===== src/rtl/fetch_unit.sv =====
// Instruction fetch stage: owns the PC, drives a 1-cycle-latency instruction ROM,
// buffers returns in a 2-entry FIFO with valid/ready handoff, applies redirects and halts.
module fetch_unit #(
   parameter int                 PC_W       = 8,
   parameter int                 INSTR_W    = 9,
   parameter logic [INSTR_W-1:0] HALT_INSTR = 9'b101100100
) (
   input  logic               i_clk,
   input  logic               i_start,
   output logic               o_imem_en,
   output logic [PC_W-1:0]    o_imem_addr,
   input  logic [INSTR_W-1:0] i_imem_data,
   output logic [INSTR_W-1:0] o_instr,
   output logic [PC_W-1:0]    o_instr_pc,
   output logic               o_instr_valid,
   input  logic               i_instr_ready,
   input  logic               i_redirect,
   input  logic [PC_W-1:0]    i_redirect_offset,
   output logic               o_done
);

   typedef enum logic {
      S_RUN,
      S_HALTED
   } state_t;

   state_t             r_state;
   state_t             w_state_nxt;
   logic [PC_W-1:0]    r_fetch_pc;
   logic               r_ifl;
   logic [PC_W-1:0]    r_ifl_pc;
   logic [INSTR_W-1:0] r_fifo_instr [2];
   logic [PC_W-1:0]    r_fifo_pc    [2];
   logic [1:0]         r_cnt;

   logic               w_pop;
   logic               w_push;
   logic               w_halt_take;
   logic               w_redir_take;
   logic               w_flush;
   logic               w_issue;
   logic [2:0]         w_used;
   logic [2:0]         w_limit;

   assign o_instr       = r_fifo_instr[0];
   assign o_instr_pc    = r_fifo_pc[0];
   assign o_instr_valid = (r_state == S_RUN) && (r_cnt != 2'd0);
   assign o_done        = (r_state == S_HALTED);
   assign o_imem_addr   = r_fetch_pc;
   assign o_imem_en     = w_issue;

   // A read is in flight exactly one cycle, so the in-flight flag doubles as the push strobe.
   assign w_push = r_ifl;

   always_comb begin
      w_state_nxt  = r_state;
      w_pop        = o_instr_valid && i_instr_ready;
      w_halt_take  = w_pop && (r_fifo_instr[0] == HALT_INSTR);
      w_redir_take = w_pop && i_redirect && !w_halt_take;
      w_flush      = w_halt_take || w_redir_take;
      w_used       = {1'b0, r_cnt} + {2'b00, r_ifl};
      w_limit      = 3'd2 + {2'b00, w_pop};
      // Credit check: buffered + in-flight, less the entry leaving now, must stay below 2.
      w_issue      = (r_state == S_RUN) && !w_flush && !i_start && (w_used < w_limit);
      if (r_state == S_RUN && w_halt_take) begin
         w_state_nxt = S_HALTED;
      end
   end

   always_ff @(posedge i_clk) begin
      if (i_start) begin
         r_state    <= S_RUN;
         r_fetch_pc <= '0;
         r_ifl      <= 1'b0;
         r_ifl_pc   <= '0;
         r_cnt      <= 2'd0;
         // NOTE: the FIFO entries are reset because the head entry drives o_instr/o_instr_pc,
         // which must read zero straight out of reset.
         for (int i = 0; i < 2; i++) begin
            r_fifo_instr[i] <= '0;
            r_fifo_pc[i]    <= '0;
         end
      end else begin
         r_state <= w_state_nxt;
         r_ifl   <= w_issue;
         if (w_issue) begin
            r_ifl_pc   <= r_fetch_pc;
            r_fetch_pc <= r_fetch_pc + PC_W'(1);
         end else if (w_redir_take) begin
            r_fetch_pc <= o_instr_pc + i_redirect_offset;
         end

         if (w_flush) begin
            r_cnt <= 2'd0;
         end else begin
            case ({w_push, w_pop})
               2'b10: begin
                  if (r_cnt == 2'd0) begin
                     r_fifo_instr[0] <= i_imem_data;
                     r_fifo_pc[0]    <= r_ifl_pc;
                  end else begin
                     r_fifo_instr[1] <= i_imem_data;
                     r_fifo_pc[1]    <= r_ifl_pc;
                  end
                  r_cnt <= r_cnt + 2'd1;
               end
               2'b01: begin
                  r_fifo_instr[0] <= r_fifo_instr[1];
                  r_fifo_pc[0]    <= r_fifo_pc[1];
                  r_cnt           <= r_cnt - 2'd1;
               end
               2'b11: begin
                  if (r_cnt == 2'd1) begin
                     r_fifo_instr[0] <= i_imem_data;
                     r_fifo_pc[0]    <= r_ifl_pc;
                  end else begin
                     r_fifo_instr[0] <= r_fifo_instr[1];
                     r_fifo_pc[0]    <= r_fifo_pc[1];
                     r_fifo_instr[1] <= i_imem_data;
                     r_fifo_pc[1]    <= r_ifl_pc;
                  end
               end
               default: ;
            endcase
         end
      end
   end

endmodule


===== config.mk =====
export PLATFORM = asap7
export DESIGN_NAME = fetch_unit
export DESIGN_NICKNAME = d
export VERILOG_FILES = /design/src/rtl/fetch_unit.sv
export SDC_FILE = /design/constraint.sdc
export NUM_CORES = 1
export LEC_CHECK = 0
export BUFFER_PORTS_ARGS = -buffer_cell BUFx2_ASAP7_75t_R
export CAP_MARGIN = 15
export CORE_AREA = 1 1 11 11.2
export CORNER = WC
export DETAILED_ROUTE_END_ITERATION = 16
export DIE_AREA = 0 0 12 12.2
export PLACE_DENSITY = 0.7
export SYNTH_ARGS = -nofsm -noshare
export SYNTH_HDL_FRONTEND = slang
export SYNTH_SLANG_ARGS = --single-unit

===== constraint.sdc =====
# times in ps, capacitances in fF
create_clock -name i_clk -period 520 [get_ports i_clk]
set_clock_uncertainty 10 [all_clocks]
set_input_delay 52 -clock i_clk [delete_from_list [all_inputs] [get_ports i_clk]]
set_output_delay 52 -clock i_clk [all_outputs]
set_load 1 [all_outputs]

* After elaboration in Yosys (flattened, before gate mapping)
Memory sizes are Yosys's and may differ from the RTL's. Index checks and enable logic that the tools add are counted. W data, S select, Z words.
Storage, ports and cells: register bits after elaboration 20, RAM bits 34, input port bits 21, output and inout bits 28, logic and storage cells 91, memories 2
Memories:
- r_fifo_instr | depth 2, width 9, read ports 2, clocked after Yosys merged registers in 0, write ports 2, line 32 | logic [INSTR_W-1:0] r_fifo_instr [2];
- r_fifo_pc | depth 2, width 8, read ports 2, clocked after Yosys merged registers in 0, write ports 2, line 33 | logic [PC_W-1:0] r_fifo_pc [2];
Operators by class: $add $sub $neg 6, $lt $le $gt $ge 1, equality and inequality tests 5, multiplexer cells 41, bitwise gates (word level) 13, reduce and logical (&&, ||, !) cells 18
Operators with widths (number):
- $mux W8 | 8
- $mux W9 | 6
- $mux W1 | 26
- $or A1 B1 Y1 | 12
- $eq A9 B9 Y1 const B | 1
- $logic_and A1 B1 Y1 | 9
- $add A8 B1 Y8 const B | 1
- $add A8 B8 Y8 | 1
- $reduce_bool A2 Y1 | 3
- $eq A2 B1 Y1 const B | 2
- $eq A2 B2 Y1 const B | 2
- $pmux W2 S2 | 1
- $add A2 B1 Y3 | 1
- $add A2 B1 Y3 const A | 1
- $logic_not A1 Y1 | 3
- $lt A3 B3 Y1 | 1
- $add A2 B1 Y2 const B | 1
- $logic_not A2 Y1 | 1
- $reduce_or A2 Y1 | 1
- $sub A2 B1 Y2 const B | 1
- $logic_or A1 B1 Y1 | 1
- $not A1 Y1 | 1

* Depth between registers and ports, before layout
Gate-level depths: netlist (run 1).
depth in word-level cells 14, depth in mapped cells 11, gate-level depth less buffers 11

* Least setup slack after synthesis (run 1)
OpenSTA, ideal clock, no wires.
kind register to register, start memory r_fifo_pc[0][0], end register r_fetch_pc[5] (netlist: o_imem_addr[5]), library setup time 30.0 ps, data arrival time 475.4 ps, data required time 480.0 ps, slack 4.6 ps, cell stages (with the launch flop) 12, path buffers 0, clock period less this slack 515.4 ps, path through DFFHQNx1 > INVx1 > AND2x2 > FAx1 > INVx1 > FAx1 > INVx1 > MAJx2 > MAJx2 > XNOR2x2 > AO221x1 > AOI21x1
RTL lines:
- start: declaration | line 33
- end signal: assignment | line 88 | r_fetch_pc <= r_fetch_pc + PC_W'(1);
- end signal: assignment | line 90 | r_fetch_pc <= o_instr_pc + i_redirect_offset;
- end: declaration | line 29 | logic [PC_W-1:0] r_fetch_pc;

==> flow_summary.json, run 1 <==
{
  "status": "complete, no violations",
  "syn-mean-instance-area_um2": 0.127,
  "vias": 3259,
  "crit_path_frequent_cell": "INVx1",
  "clockBufferDepth": 2,
  "fill_cells": 515,
  "grt_max_degree": 17,
  "cap_violations": 0,
  "rows": 37,
  "grt_pass1_vias": 3095,
  "yosys_warnings": 1,
  "num_antenna_cells": 0,
  "ys_ff_latch": 54,
  "p_sw_frac": 0.342,
  "grt_pass1_wl_um": 1410,
  "slew_violations": 0,
  "numPortBuffers": 48,
  "post-route-period-util": 0.982,
  "wl_m3_um": 409,
  "gp_congestion": 0.528,
  "stdcell_area_um2": 52.1,
  "internal_power_uw": 242,
  "htreeDepth": 2,
  "overflow": 0,
  "synth_top_area_frac": 0.338,
  "reg2reg_from": "r_fifo_pc[0][0]$_DFFE_PP_",
  "cp_num_cells": 11,
  "core_um2": 99.3,
  "start_util": 0.469,
  "instances_no_fill": 490,
  "clk_latency_ps": 91,
  "share_comb_of_total_power": 0.441,
  "hold_depth": 3,
  "cts_tree": "done",
  "avgViaCountPerCell": 6.65,
  "crit_required_ps": 581,
  "arrival_ps": 571,
  "die_w_um": 12,
  "hold_class": "input pin to flop",
  "register_area_um2": 15.8,
  "r2r.worst_path.cells": 11,
  "avgRoutedWirePerCell_um": 1.76,
  "dp_hpwl_um": 630,
  "crit_path_start": "r_fifo_pc[0][0]$_DFFE_PP_",
  "multi_input_area_um2": 24.2,
  "seqPwrFrac": 0.418,
  "layout_common_cells": "92 x BUFx2, 51 x DFFHQNx1, 44 x INVx1",
  "slowest_stage": "DFFHQNx1",
  "clock-sinks": 54,
  "cts-root-buf": "BUFx2",
  "slew_headroom": 0.581,
  "setup_tns_ps": 0,
  "syn-instance-count": 367,
  "yosys.area.top_type": "DFFHQNx1",
  "finalNetCount": 438,
  "path_max_fanout": 2,
  "worstMarginPinSlew_ps": 134,
  "syn_area_um2": 46.6,
  "die-height_um": 12.2,
  "dr.pass1.iters": 4,
  "hold_slack_ps": 11.0,
  "synth_cell_type_count": 42,
  "cp-end-kind": "flop",
  "post-route-drc-count": 0,
  "ys.flop_type": "DFFHQNx1",
  "rsz0062_at_grt": "true",
  "p_leak_uw": 0.597,
  "clockPowerShare": 0.141,
  "cts_buffers": 5,
  "synth.area.top_cells": "DFFHQNx1 34%, NAND2x1 6.4%, BUFx2 6.1%",
  "finalCriticalPeriod_ps": 511,
  "slowest_delay_ps": 94,
  "min_from": "i_start",
  "cp-start-kind": "flop",
  "syn-num-nets": 390,
  "crit_end": "o_imem_addr[5]$_SDFFE_PP0P_",
  "r2r_slack_ps": 9,
  "critPathBufInv": 3,
  "path_delay_family": "adder cells",
  "placed_cell_area_um2": 48.5,
  "wl_m4_um": 78,
  "grt_usage": 0.0721,
  "crit_chain": "INVx1 > AND2x2 > FAx1 > INVx1 > FAx1 > INVx1 > MAJx2 > MAJx2 > XNOR2x2 > AO221x1 > AOI21x1",
  "utilization": 0.524,
  "die-area_um2": 146,
  "final-hold-violation-count": 0,
  "ant_nets": 0,
  "initialDrtViolationCount": 91,
  "final_common_cell": "BUFx2",
  "wl_m2_um": 356,
  "ys_seq_area_frac": 0.338,
  "io_pins": 49,
  "p_per_area_mw_per_mm2": 7090,
  "routed_wl_um": 861,
  "final_layout_size_suffix_gt1_frac": 0.445,
  "crit_type": "flop to flop",
  "clk_pin_slew_ps": 73,
  "peakVddDrop_v": 0.00204,
  "r2r-end": "o_imem_addr[5]$_SDFFE_PP0P_",
  "fmax_ghz": 1.96,
  "final-setup-viol-count": 0,
  "p_sw_uw": 126,
  "placedCellCount": 447,
  "async_flop_share": 0,
  "area_growth_pct": 11.8
}
state kept, by name, indices dropped and copies added (netlist names):
signal	count
r_ifl	1
o_imem_addr	8
r_fifo_instr	18
r_ifl_pc	8
r_fifo_pc	16
o_done	1
r_cnt	2
timing repair:
action,4_1_cts,5_1_grt
setup buffers,9,6
endpoints found under the hold margin,10,0
setup endpoints to repair,1,3
cloned,1,0
hold buffers,19,0
pin swaps,2,3
resized for setup,2,2
final cells by class:
| class | count | share of cell area |
|---|---|---|
| multi-input cells | 216 | 0.465 |
| flip-flops and latches | 54 | 0.303 |
| repair buffers | 91 | 0.131 |
| inverters | 47 | 0.0429 |
| well taps | 74 | 0.0415 |
| clock buffers | 7 | 0.0148 |
| clock inverters | 1 | 0.00140 |
layer usage:
metal | track usage | vias to the layer above | share of wire
M3 | 0.142 | 196 | 0.48
M2 | 0.173 | 1735 | 0.41
M7 | 0 | - | 0
M6 | 0 | 0 | 0
M1 | - | 1304 | -
M5 | 0.0141 | 0 | 0.019
M4 | 0.0209 | 24 | 0.091
power groups by stage:
stage | combinational (µW) | clock (µW) | sequential (µW)
3_3_place_gp | 148 | 0 | 159
4_1_cts | 159 | 52.6 | 154
2_1_floorplan | 143 | 0 | 154
6_report | 163 | 51.9 | 154
5_1_grt | 171 | 55.1 | 156
3_5_place_dp | 149 | 0 | 160
logic make-up after synthesis:
| family | after synthesis | share of synthesized area |
|---|---|---|
| compound gates | 109 | 0.275 |
| buf+inv | 98 | 0.145 |
| simple gates | 87 | 0.177 |
| flops | 54 | 0.338 |
| xor+xnor | 13 | 0.0448 |
| fa+ha+maj | 6 | 0.0200 |
Yosys cell counts (2+ instances only):
library cell  count
AOI22x1           2
OA21x2           23
OA211x2           8
INVx2             2
FAx1              2
AO22x1            3
BUFx2            39
AND2x2           12
AO21x1           24
OR2x2             5
BUFx3             5
XOR2x2            2
OAI21x1           2
AND4x1            2
NAND2x2           3
NAND2x1          34
OA33x2            2
MAJx2             4
AND3x1            4
OAI22x1          17
INVx1            44
NOR2x1           16
OR3x1             6
BUFx12f           2
AO221x1           6
XNOR2x2          11
BUFx6f            4
AOI21x1           7
DFFHQNx1         54
AO32x1           10
worst min path at each step:
stage / end
floorplan: r_fifo_pc[0][10]$_DFFE_PP_
global placement: r_fifo_pc[0][15]$_DFFE_PP_
detailed placement: r_fifo_pc[0][12]$_DFFE_PP_
CTS: o_imem_addr[0]$_SDFFE_PP0P_
global route: o_imem_addr[0]$_SDFFE_PP0P_
finish: o_imem_addr[0]$_SDFFE_PP0P_
through the flow:
step / worst slack, ps / total power (µW)
3_3_place_gp: 22.5 / 308
5_1_grt: -11.9 / 383
3_5_place_dp: 17.0 / 308
6_report: 9.50 / 369
4_1_cts: 0.0535 / 365
2_1_floorplan: 4.63 / 297
worst min-delay path: cells and delay by family:
| kind | cells | cell delay [ps] |
|---|---|---|
| compound gates | 1 | 21 |
| buf+inv | 2 | 67 |
Note: power is estimated with default switching activity, not from simulation.
==> run 2, diff against run 1 <==
- RECOVER_POWER: default -> 100
==> flow_summary.json, run 2 (same netlist as run 1, synthesis figures left out) <==
{
  "area_growth_pct": 11.8,
  "final-hold-violation-count": 0,
  "numPortBuffers": 48,
  "die_w_um": 12,
  "min_from": "i_start",
  "io_pins": 49,
  "dp_hpwl_um": 630,
  "multi_input_area_um2": 24.2,
  "core_um2": 99.3,
  "grt_pass1_vias": 3095,
  "reg2reg_from": "r_fifo_pc[0][0]$_DFFE_PP_",
  "status": "complete, no violations",
  "seqPwrFrac": 0.419,
  "clockPowerShare": 0.141,
  "layout_common_cells": "93 x BUFx2, 51 x DFFHQNx1, 44 x INVx1",
  "hold_slack_ps": 11.0,
  "final-setup-viol-count": 0,
  "crit_required_ps": 581,
  "die-height_um": 12.2,
  "slowest_stage": "DFFHQNx1",
  "htreeDepth": 2,
  "internal_power_uw": 242,
  "clockBufferDepth": 2,
  "die-area_um2": 146,
  "cts_buffers": 5,
  "crit_type": "flop to flop",
  "grt_pass1_wl_um": 1410,
  "overflow": 0,
  "ant_nets": 0,
  "cp-start-kind": "flop",
  "finalCriticalPeriod_ps": 510,
  "post-route-drc-count": 0,
  "rsz0062_at_grt": "true",
  "initialDrtViolationCount": 91,
  "path_max_fanout": 2,
  "top_register": "r_fifo_instr",
  "crit_chain": "INVx1 > AND2x2 > FAx1 > INVx1 > FAx1 > INVx1 > MAJx2 > MAJx2 > XNOR2x2 > AO221x1 > AOI21x1",
  "setup_tns_ps": 0,
  "grt_max_degree": 17,
  "worstMarginPinSlew_ps": 134,
  "routed_wl_um": 861,
  "avgRoutedWirePerCell_um": 1.76,
  "hold_class": "input pin to flop",
  "register_area_um2": 15.8,
  "p_leak_uw": 0.596,
  "crit_path_frequent_cell": "INVx1",
  "share_comb_of_total_power": 0.440,
  "num_antenna_cells": 0,
  "final_layout_size_suffix_gt1_frac": 0.445,
  "wl_m3_um": 409,
  "clk_pin_slew_ps": 73,
  "slew_violations": 0,
  "finalNetCount": 438,
  "grt_usage": 0.0721,
  "wl_m4_um": 77,
  "vias": 3264,
  "peakVddDrop_v": 0.00203,
  "top_layer": "M5",
  "slowest_delay_ps": 94,
  "clock-sinks": 54,
  "p_sw_frac": 0.342,
  "cts-root-buf": "BUFx2",
  "start_util": 0.469,
  "cp-end-kind": "flop",
  "avgViaCountPerCell": 6.66,
  "p_per_area_mw_per_mm2": 7090,
  "arrival_ps": 571,
  "slew_headroom": 0.581,
  "cts_tree": "done",
  "p_total_uw": 369,
  "wl_m2_um": 357,
  "rows": 37,
  "dr.pass1.iters": 4,
  "p_sw_uw": 126,
  "crit_path_start": "r_fifo_pc[0][0]$_DFFE_PP_",
  "reg.largest.list": "r_fifo_instr (18), r_fifo_pc (16)",
  "fill_cells": 516,
  "gp_congestion": 0.528,
  "clk_latency_ps": 91,
  "fmax_ghz": 1.96,
  "final_common_cell": "BUFx2",
  "largest_reg_flops": 18,
  "post-route-period-util": 0.982,
  "cap_violations": 0
}
[run 2: changes by cell type in the layout (fill, tap and decap cells not counted)]
cell	change
BUFx3	-1
BUFx2	+1
[run 2: path summary, 6_finish.rpt]
path	to	slack (ps)	cells after the start
worst max-delay path	o_imem_addr[5]$_SDFFE_PP0P_	10	11
worst min-delay path	o_imem_addr[0]$_SDFFE_PP0P_	11	3
worst max register to register	o_imem_addr[5]$_SDFFE_PP0P_	10	11
worst min register to register	r_fifo_pc[0][9]$_DFFE_PP_	70	1
[run 2: area by class of cell]
cell class / instances / share of cell area
multi-input combinational: 216 / 0.465
sequential: 54 / 0.303
timing repair buffer: 91 / 0.131
inverter: 47 / 0.0429
tap: 74 / 0.0415
clock buffer: 7 / 0.0149
clock inverter: 1 / 0.00140
[run 2: routing by layer]
| layer | up-vias | global-route usage |
|---|---|---|
| M1 | 1304 | - |
| M2 | 1743 | 0.173 |
| M3 | 193 | 0.142 |
| M4 | 24 | 0.0209 |
| M5 | 0 | 0.0141 |
| M6 | 0 | 0 |
| M7 | - | 0 |
[run 2: what timing repair did]
item / CTS / global route
setup buffers: 9 / 6
endpoints found under the setup margin: 1 / 3
hold buffers: 19 / 0
cloned: 1 / 0
gates resized for setup: 2 / 2
hold endpoints to repair: 10 / 0
pin swaps: 2 / 3
[run 2: critical path, delay by kind of cell (launching register included)]
kind,cells,cell delay (ps)
compound gates,2,67
xor+xnor,1,40
fa+ha+maj,4,168
buf+inv,3,78
flops,1,94
simple gates,1,35
[run 2: power by group through the flow]
stage / clock, µW / combinational [µW] / sequential [µW]
CTS: 52.6 / 159 / 154
detailed placement: 0 / 149 / 160
global route: 55.1 / 171 / 156
global placement: 0 / 148 / 159
floorplan: 0 / 143 / 154
finish: 51.9 / 162 / 154
[run 2: through the flow]
stage	setup WS [ps]	area, µm²	cells	util
3_5_place_dp	17.0	48.5	447	0.489
5_1_grt	-11.9	52.0	490	0.524
4_1_cts	0.0535	51.5	484	0.519
6_report	9.51	52.0	490	0.524
3_3_place_gp	22.5	48.5	447	0.489
2_1_floorplan	4.63	46.6	367	-
==> run 3, diff against run 2 <==
- ABC_AREA: default -> 1
- CORE_AREA: 1 1 11 11.2 -> 1 1 11.9 12.1
- DIE_AREA: 0 0 12 12.2 -> 0 0 12.9 13.1
==> flow_summary.json, run 3 <==
{
  "final_layout_size_suffix_gt1_frac": 0.307,
  "share_comb_of_total_power": 0.491,
  "finalNetCount": 534,
  "die-height_um": 13.1,
  "arrival_ps": 437,
  "seqPwrFrac": 0.368,
  "path_delay_family": "simple AND/OR/NAND/NOR gates",
  "ant_nets": 0,
  "reg2reg_from": "r_fifo_pc[0][0]$_DFFE_PP_",
  "slew_violations": 0,
  "clk_latency_ps": 87,
  "p_leak_uw": 0.675,
  "reg.largest.list": "r_fifo_instr (18), r_fifo_pc (16)",
  "fmax_ghz": 2.00,
  "htreeDepth": 2,
  "post-route-period-util": 0.960,
  "cap_violations": 0,
  "final_common_cell": "BUFx2",
  "cp-start-kind": "flop",
  "fill_cells": 633,
  "cts_tree": "done",
  "ys_seq_area_frac": 0.282,
  "slew_headroom": 0.486,
  "slowest_stage": "DFFHQNx1",
  "crit_chain": "BUFx3 > AOI21x1 > NAND2x2 > OAI21x1 > NOR2x1 > NAND2x2 > NOR2x2 > BUFx2",
  "yosys_warnings": 1,
  "clockBufferDepth": 2,
  "avgRoutedWirePerCell_um": 1.68,
  "dr.pass1.iters": 3,
  "peakVddDrop_v": 0.00346,
  "hold_depth": 4,
  "r2r_slack_ps": 29,
  "min_from": "i_imem_data[3]",
  "grt_usage": 0.0752,
  "ys_top_cells_by_count": "62 x NAND2x1, 61 x AOI21x1, 57 x INVx1, 54 x DFFHQNx1, 54 x NOR2x1",
  "synth.area.top_cells": "DFFHQNx1 28%, AOI21x1 13%, NAND2x1 9.7%",
  "syn-instance-count": 464,
  "syn-num-nets": 487,
  "syn-mean-instance-area_um2": 0.121,
  "r2r-end": "o_imem_addr[5]$_SDFFE_PP0P_",
  "grt_pass1_vias": 3601,
  "grt_max_degree": 35,
  "wl_m3_um": 488,
  "rsz0062_at_grt": "false",
  "core_um2": 117,
  "crit_type": "flop to output pin",
  "area_growth_pct": 11.1,
  "die-area_um2": 169,
  "initialDrtViolationCount": 37,
  "num_antenna_cells": 0,
  "hold_class": "input pin to flop",
  "crit_path_frequent_cell": "NAND2x2",
  "status": "complete, no violations",
  "internal_power_uw": 268,
  "yosys.area.top_type": "DFFHQNx1",
  "finalCriticalPeriod_ps": 499,
  "final-hold-violation-count": 0,
  "p_sw_frac": 0.395,
  "start_util": 0.477,
  "synth_top_area_frac": 0.282,
  "syn_area_um2": 55.9,
  "crit_required_ps": 458,
  "avgViaCountPerCell": 6.34,
  "worstMarginPinSlew_ps": 164,
  "rows": 40,
  "ys_ff_latch": 54,
  "cts_buffers": 5,
  "cp-end-kind": "output pin",
  "die_w_um": 12.9,
  "slowest_delay_ps": 103,
  "setup_tns_ps": 0,
  "critPathBufInv": 2,
  "cts-root-buf": "BUFx4",
  "dp_slack_ps": 21.5,
  "utilization": 0.530,
  "final-setup-viol-count": 0,
  "vias": 3754,
  "clock-sinks": 54,
  "largest_reg_flops": 18,
  "clk_pin_slew_ps": 46,
  "worstHoldEndpoint": "r_fifo_instr[0][12]$_DFFE_PP_",
  "dp_hpwl_um": 789,
  "crit_path_start": "r_cnt[1]$_SDFFE_PP0P_",
  "r2r.worst_path.cells": 11,
  "p_sw_uw": 175,
  "grt_pass1_wl_um": 1670,
  "p_per_area_mw_per_mm2": 7140,
  "setup_slack_ps": 20.9,
  "gp_congestion": 0.544,
  "routed_wl_um": 993,
  "async_flop_share": 0,
  "clockPowerShare": 0.141,
  "wl_m2_um": 424,
  "overflow": 0,
  "ys.flop_type": "DFFHQNx1",
  "wl_m4_um": 51,
  "synth_cell_type_count": 27,
  "post-route-drc-count": 0,
  "yosysMostFrequentCell": "NAND2x1",
  "io_pins": 49,
  "top_register": "r_fifo_instr",
  "layout_common_cells": "71 x BUFx2, 61 x AOI21x1, 61 x NAND2x1",
  "path_max_fanout": 4,
  "numPortBuffers": 48
}
run 3: changes by cell type after synthesis, moves of 6 or more:
cell      delta
INVx1       +13
BUFx2       -12
AO32x1      -10
OA211x2      -7
NAND2x1     +28
OAI22x1     -17
AO221x1      -6
AOI211x1    +20
NOR2x1      +38
AND2x2       +7
AO21x1      -20
OAI21x1     +25
AOI21x1     +54
run 3: kinds of logic (layout without fill, tap and decap cells):
family,after synthesis,in the layout,share of synthesized area
AOI/OAI and AO/OA,138,138,0.300
xor gates and xnor gates,13,13,0.0373
adders and majority gates,4,4,0.0120
buffers and inverters,96,144,0.104
DFF,54,54,0.282
and+or+nand+nor,159,159,0.265
run 3: area by class of cell:
cell class / instances / area, µm² / area share
multi-input combinational: 314 / 34.4 / 0.554
clock buffer: 7 / 1.02 / 0.0164
timing repair buffer: 77 / 5.89 / 0.0948
sequential: 54 / 15.7 / 0.253
tap: 80 / 2.33 / 0.0375
clock inverter: 1 / 0.0729 / 0.00117
inverter: 59 / 2.64 / 0.0425
run 3: through the flow:
| stage | power, µW | cell area, µm² | cells | hold slack (ps) |
|---|---|---|---|---|
| CTS | 445 | 61.9 | 590 | 7.40 |
| global route | 463 | 62.1 | 592 | 8.55 |
| global placement | 380 | 59.9 | 570 | 82.8 |
| floorplan | 357 | 55.9 | 464 | 52.9 |
| finish | 444 | 62.1 | 592 | 10.5 |
| detailed placement | 382 | 59.9 | 570 | 84.0 |
run 3: tightest hold or removal path, delay by kind of cell:
family	cells	cell delay (ps)
buffers and inverters	2	52
AO/OA/AOI/OAI	1	16
AND/OR/NAND/NOR	1	13
run 3: timing repair:
item / CTS / global route
setup buffers: 3 / 2
cloned: 0 / 0
pin swaps: 1 / 1
setup endpoints to repair: 1 / 4
endpoints found under the hold margin: 9 / 0
hold buffers: 9 / 0
gates resized for setup: 2 / 3
run 3: worst max path at each step:
stage / to / cells past startpoint
after floorplan: r_fifo_pc[0][11]$_DFFE_PP_ / 8
after global placement: r_fifo_pc[0][2]$_DFFE_PP_ / 9
after detailed placement: r_fifo_pc[0][2]$_DFFE_PP_ / 9
after CTS: r_fifo_pc[0][2]$_DFFE_PP_ / 9
after global routing: o_imem_en / 8
final: o_imem_en / 8
run 3: routing by layer:
metal  share of wire  up-vias  GRT usage
M1                 -     1563          -
M2              0.43     2035      0.182
M3              0.49      120      0.151
M4             0.051       36     0.0163
M5             0.028        0     0.0171
M6                 0        0          0
M7                 0        -          0
run 3: power by group through the flow:
stage	sequential, µW	combinational, µW	clock, µW
6_report	163	218	62.5
5_1_grt	166	231	66.1
4_1_cts	163	218	63.7
2_1_floorplan	165	191	0
3_3_place_gp	168	212	0
3_5_place_dp	168	214	0
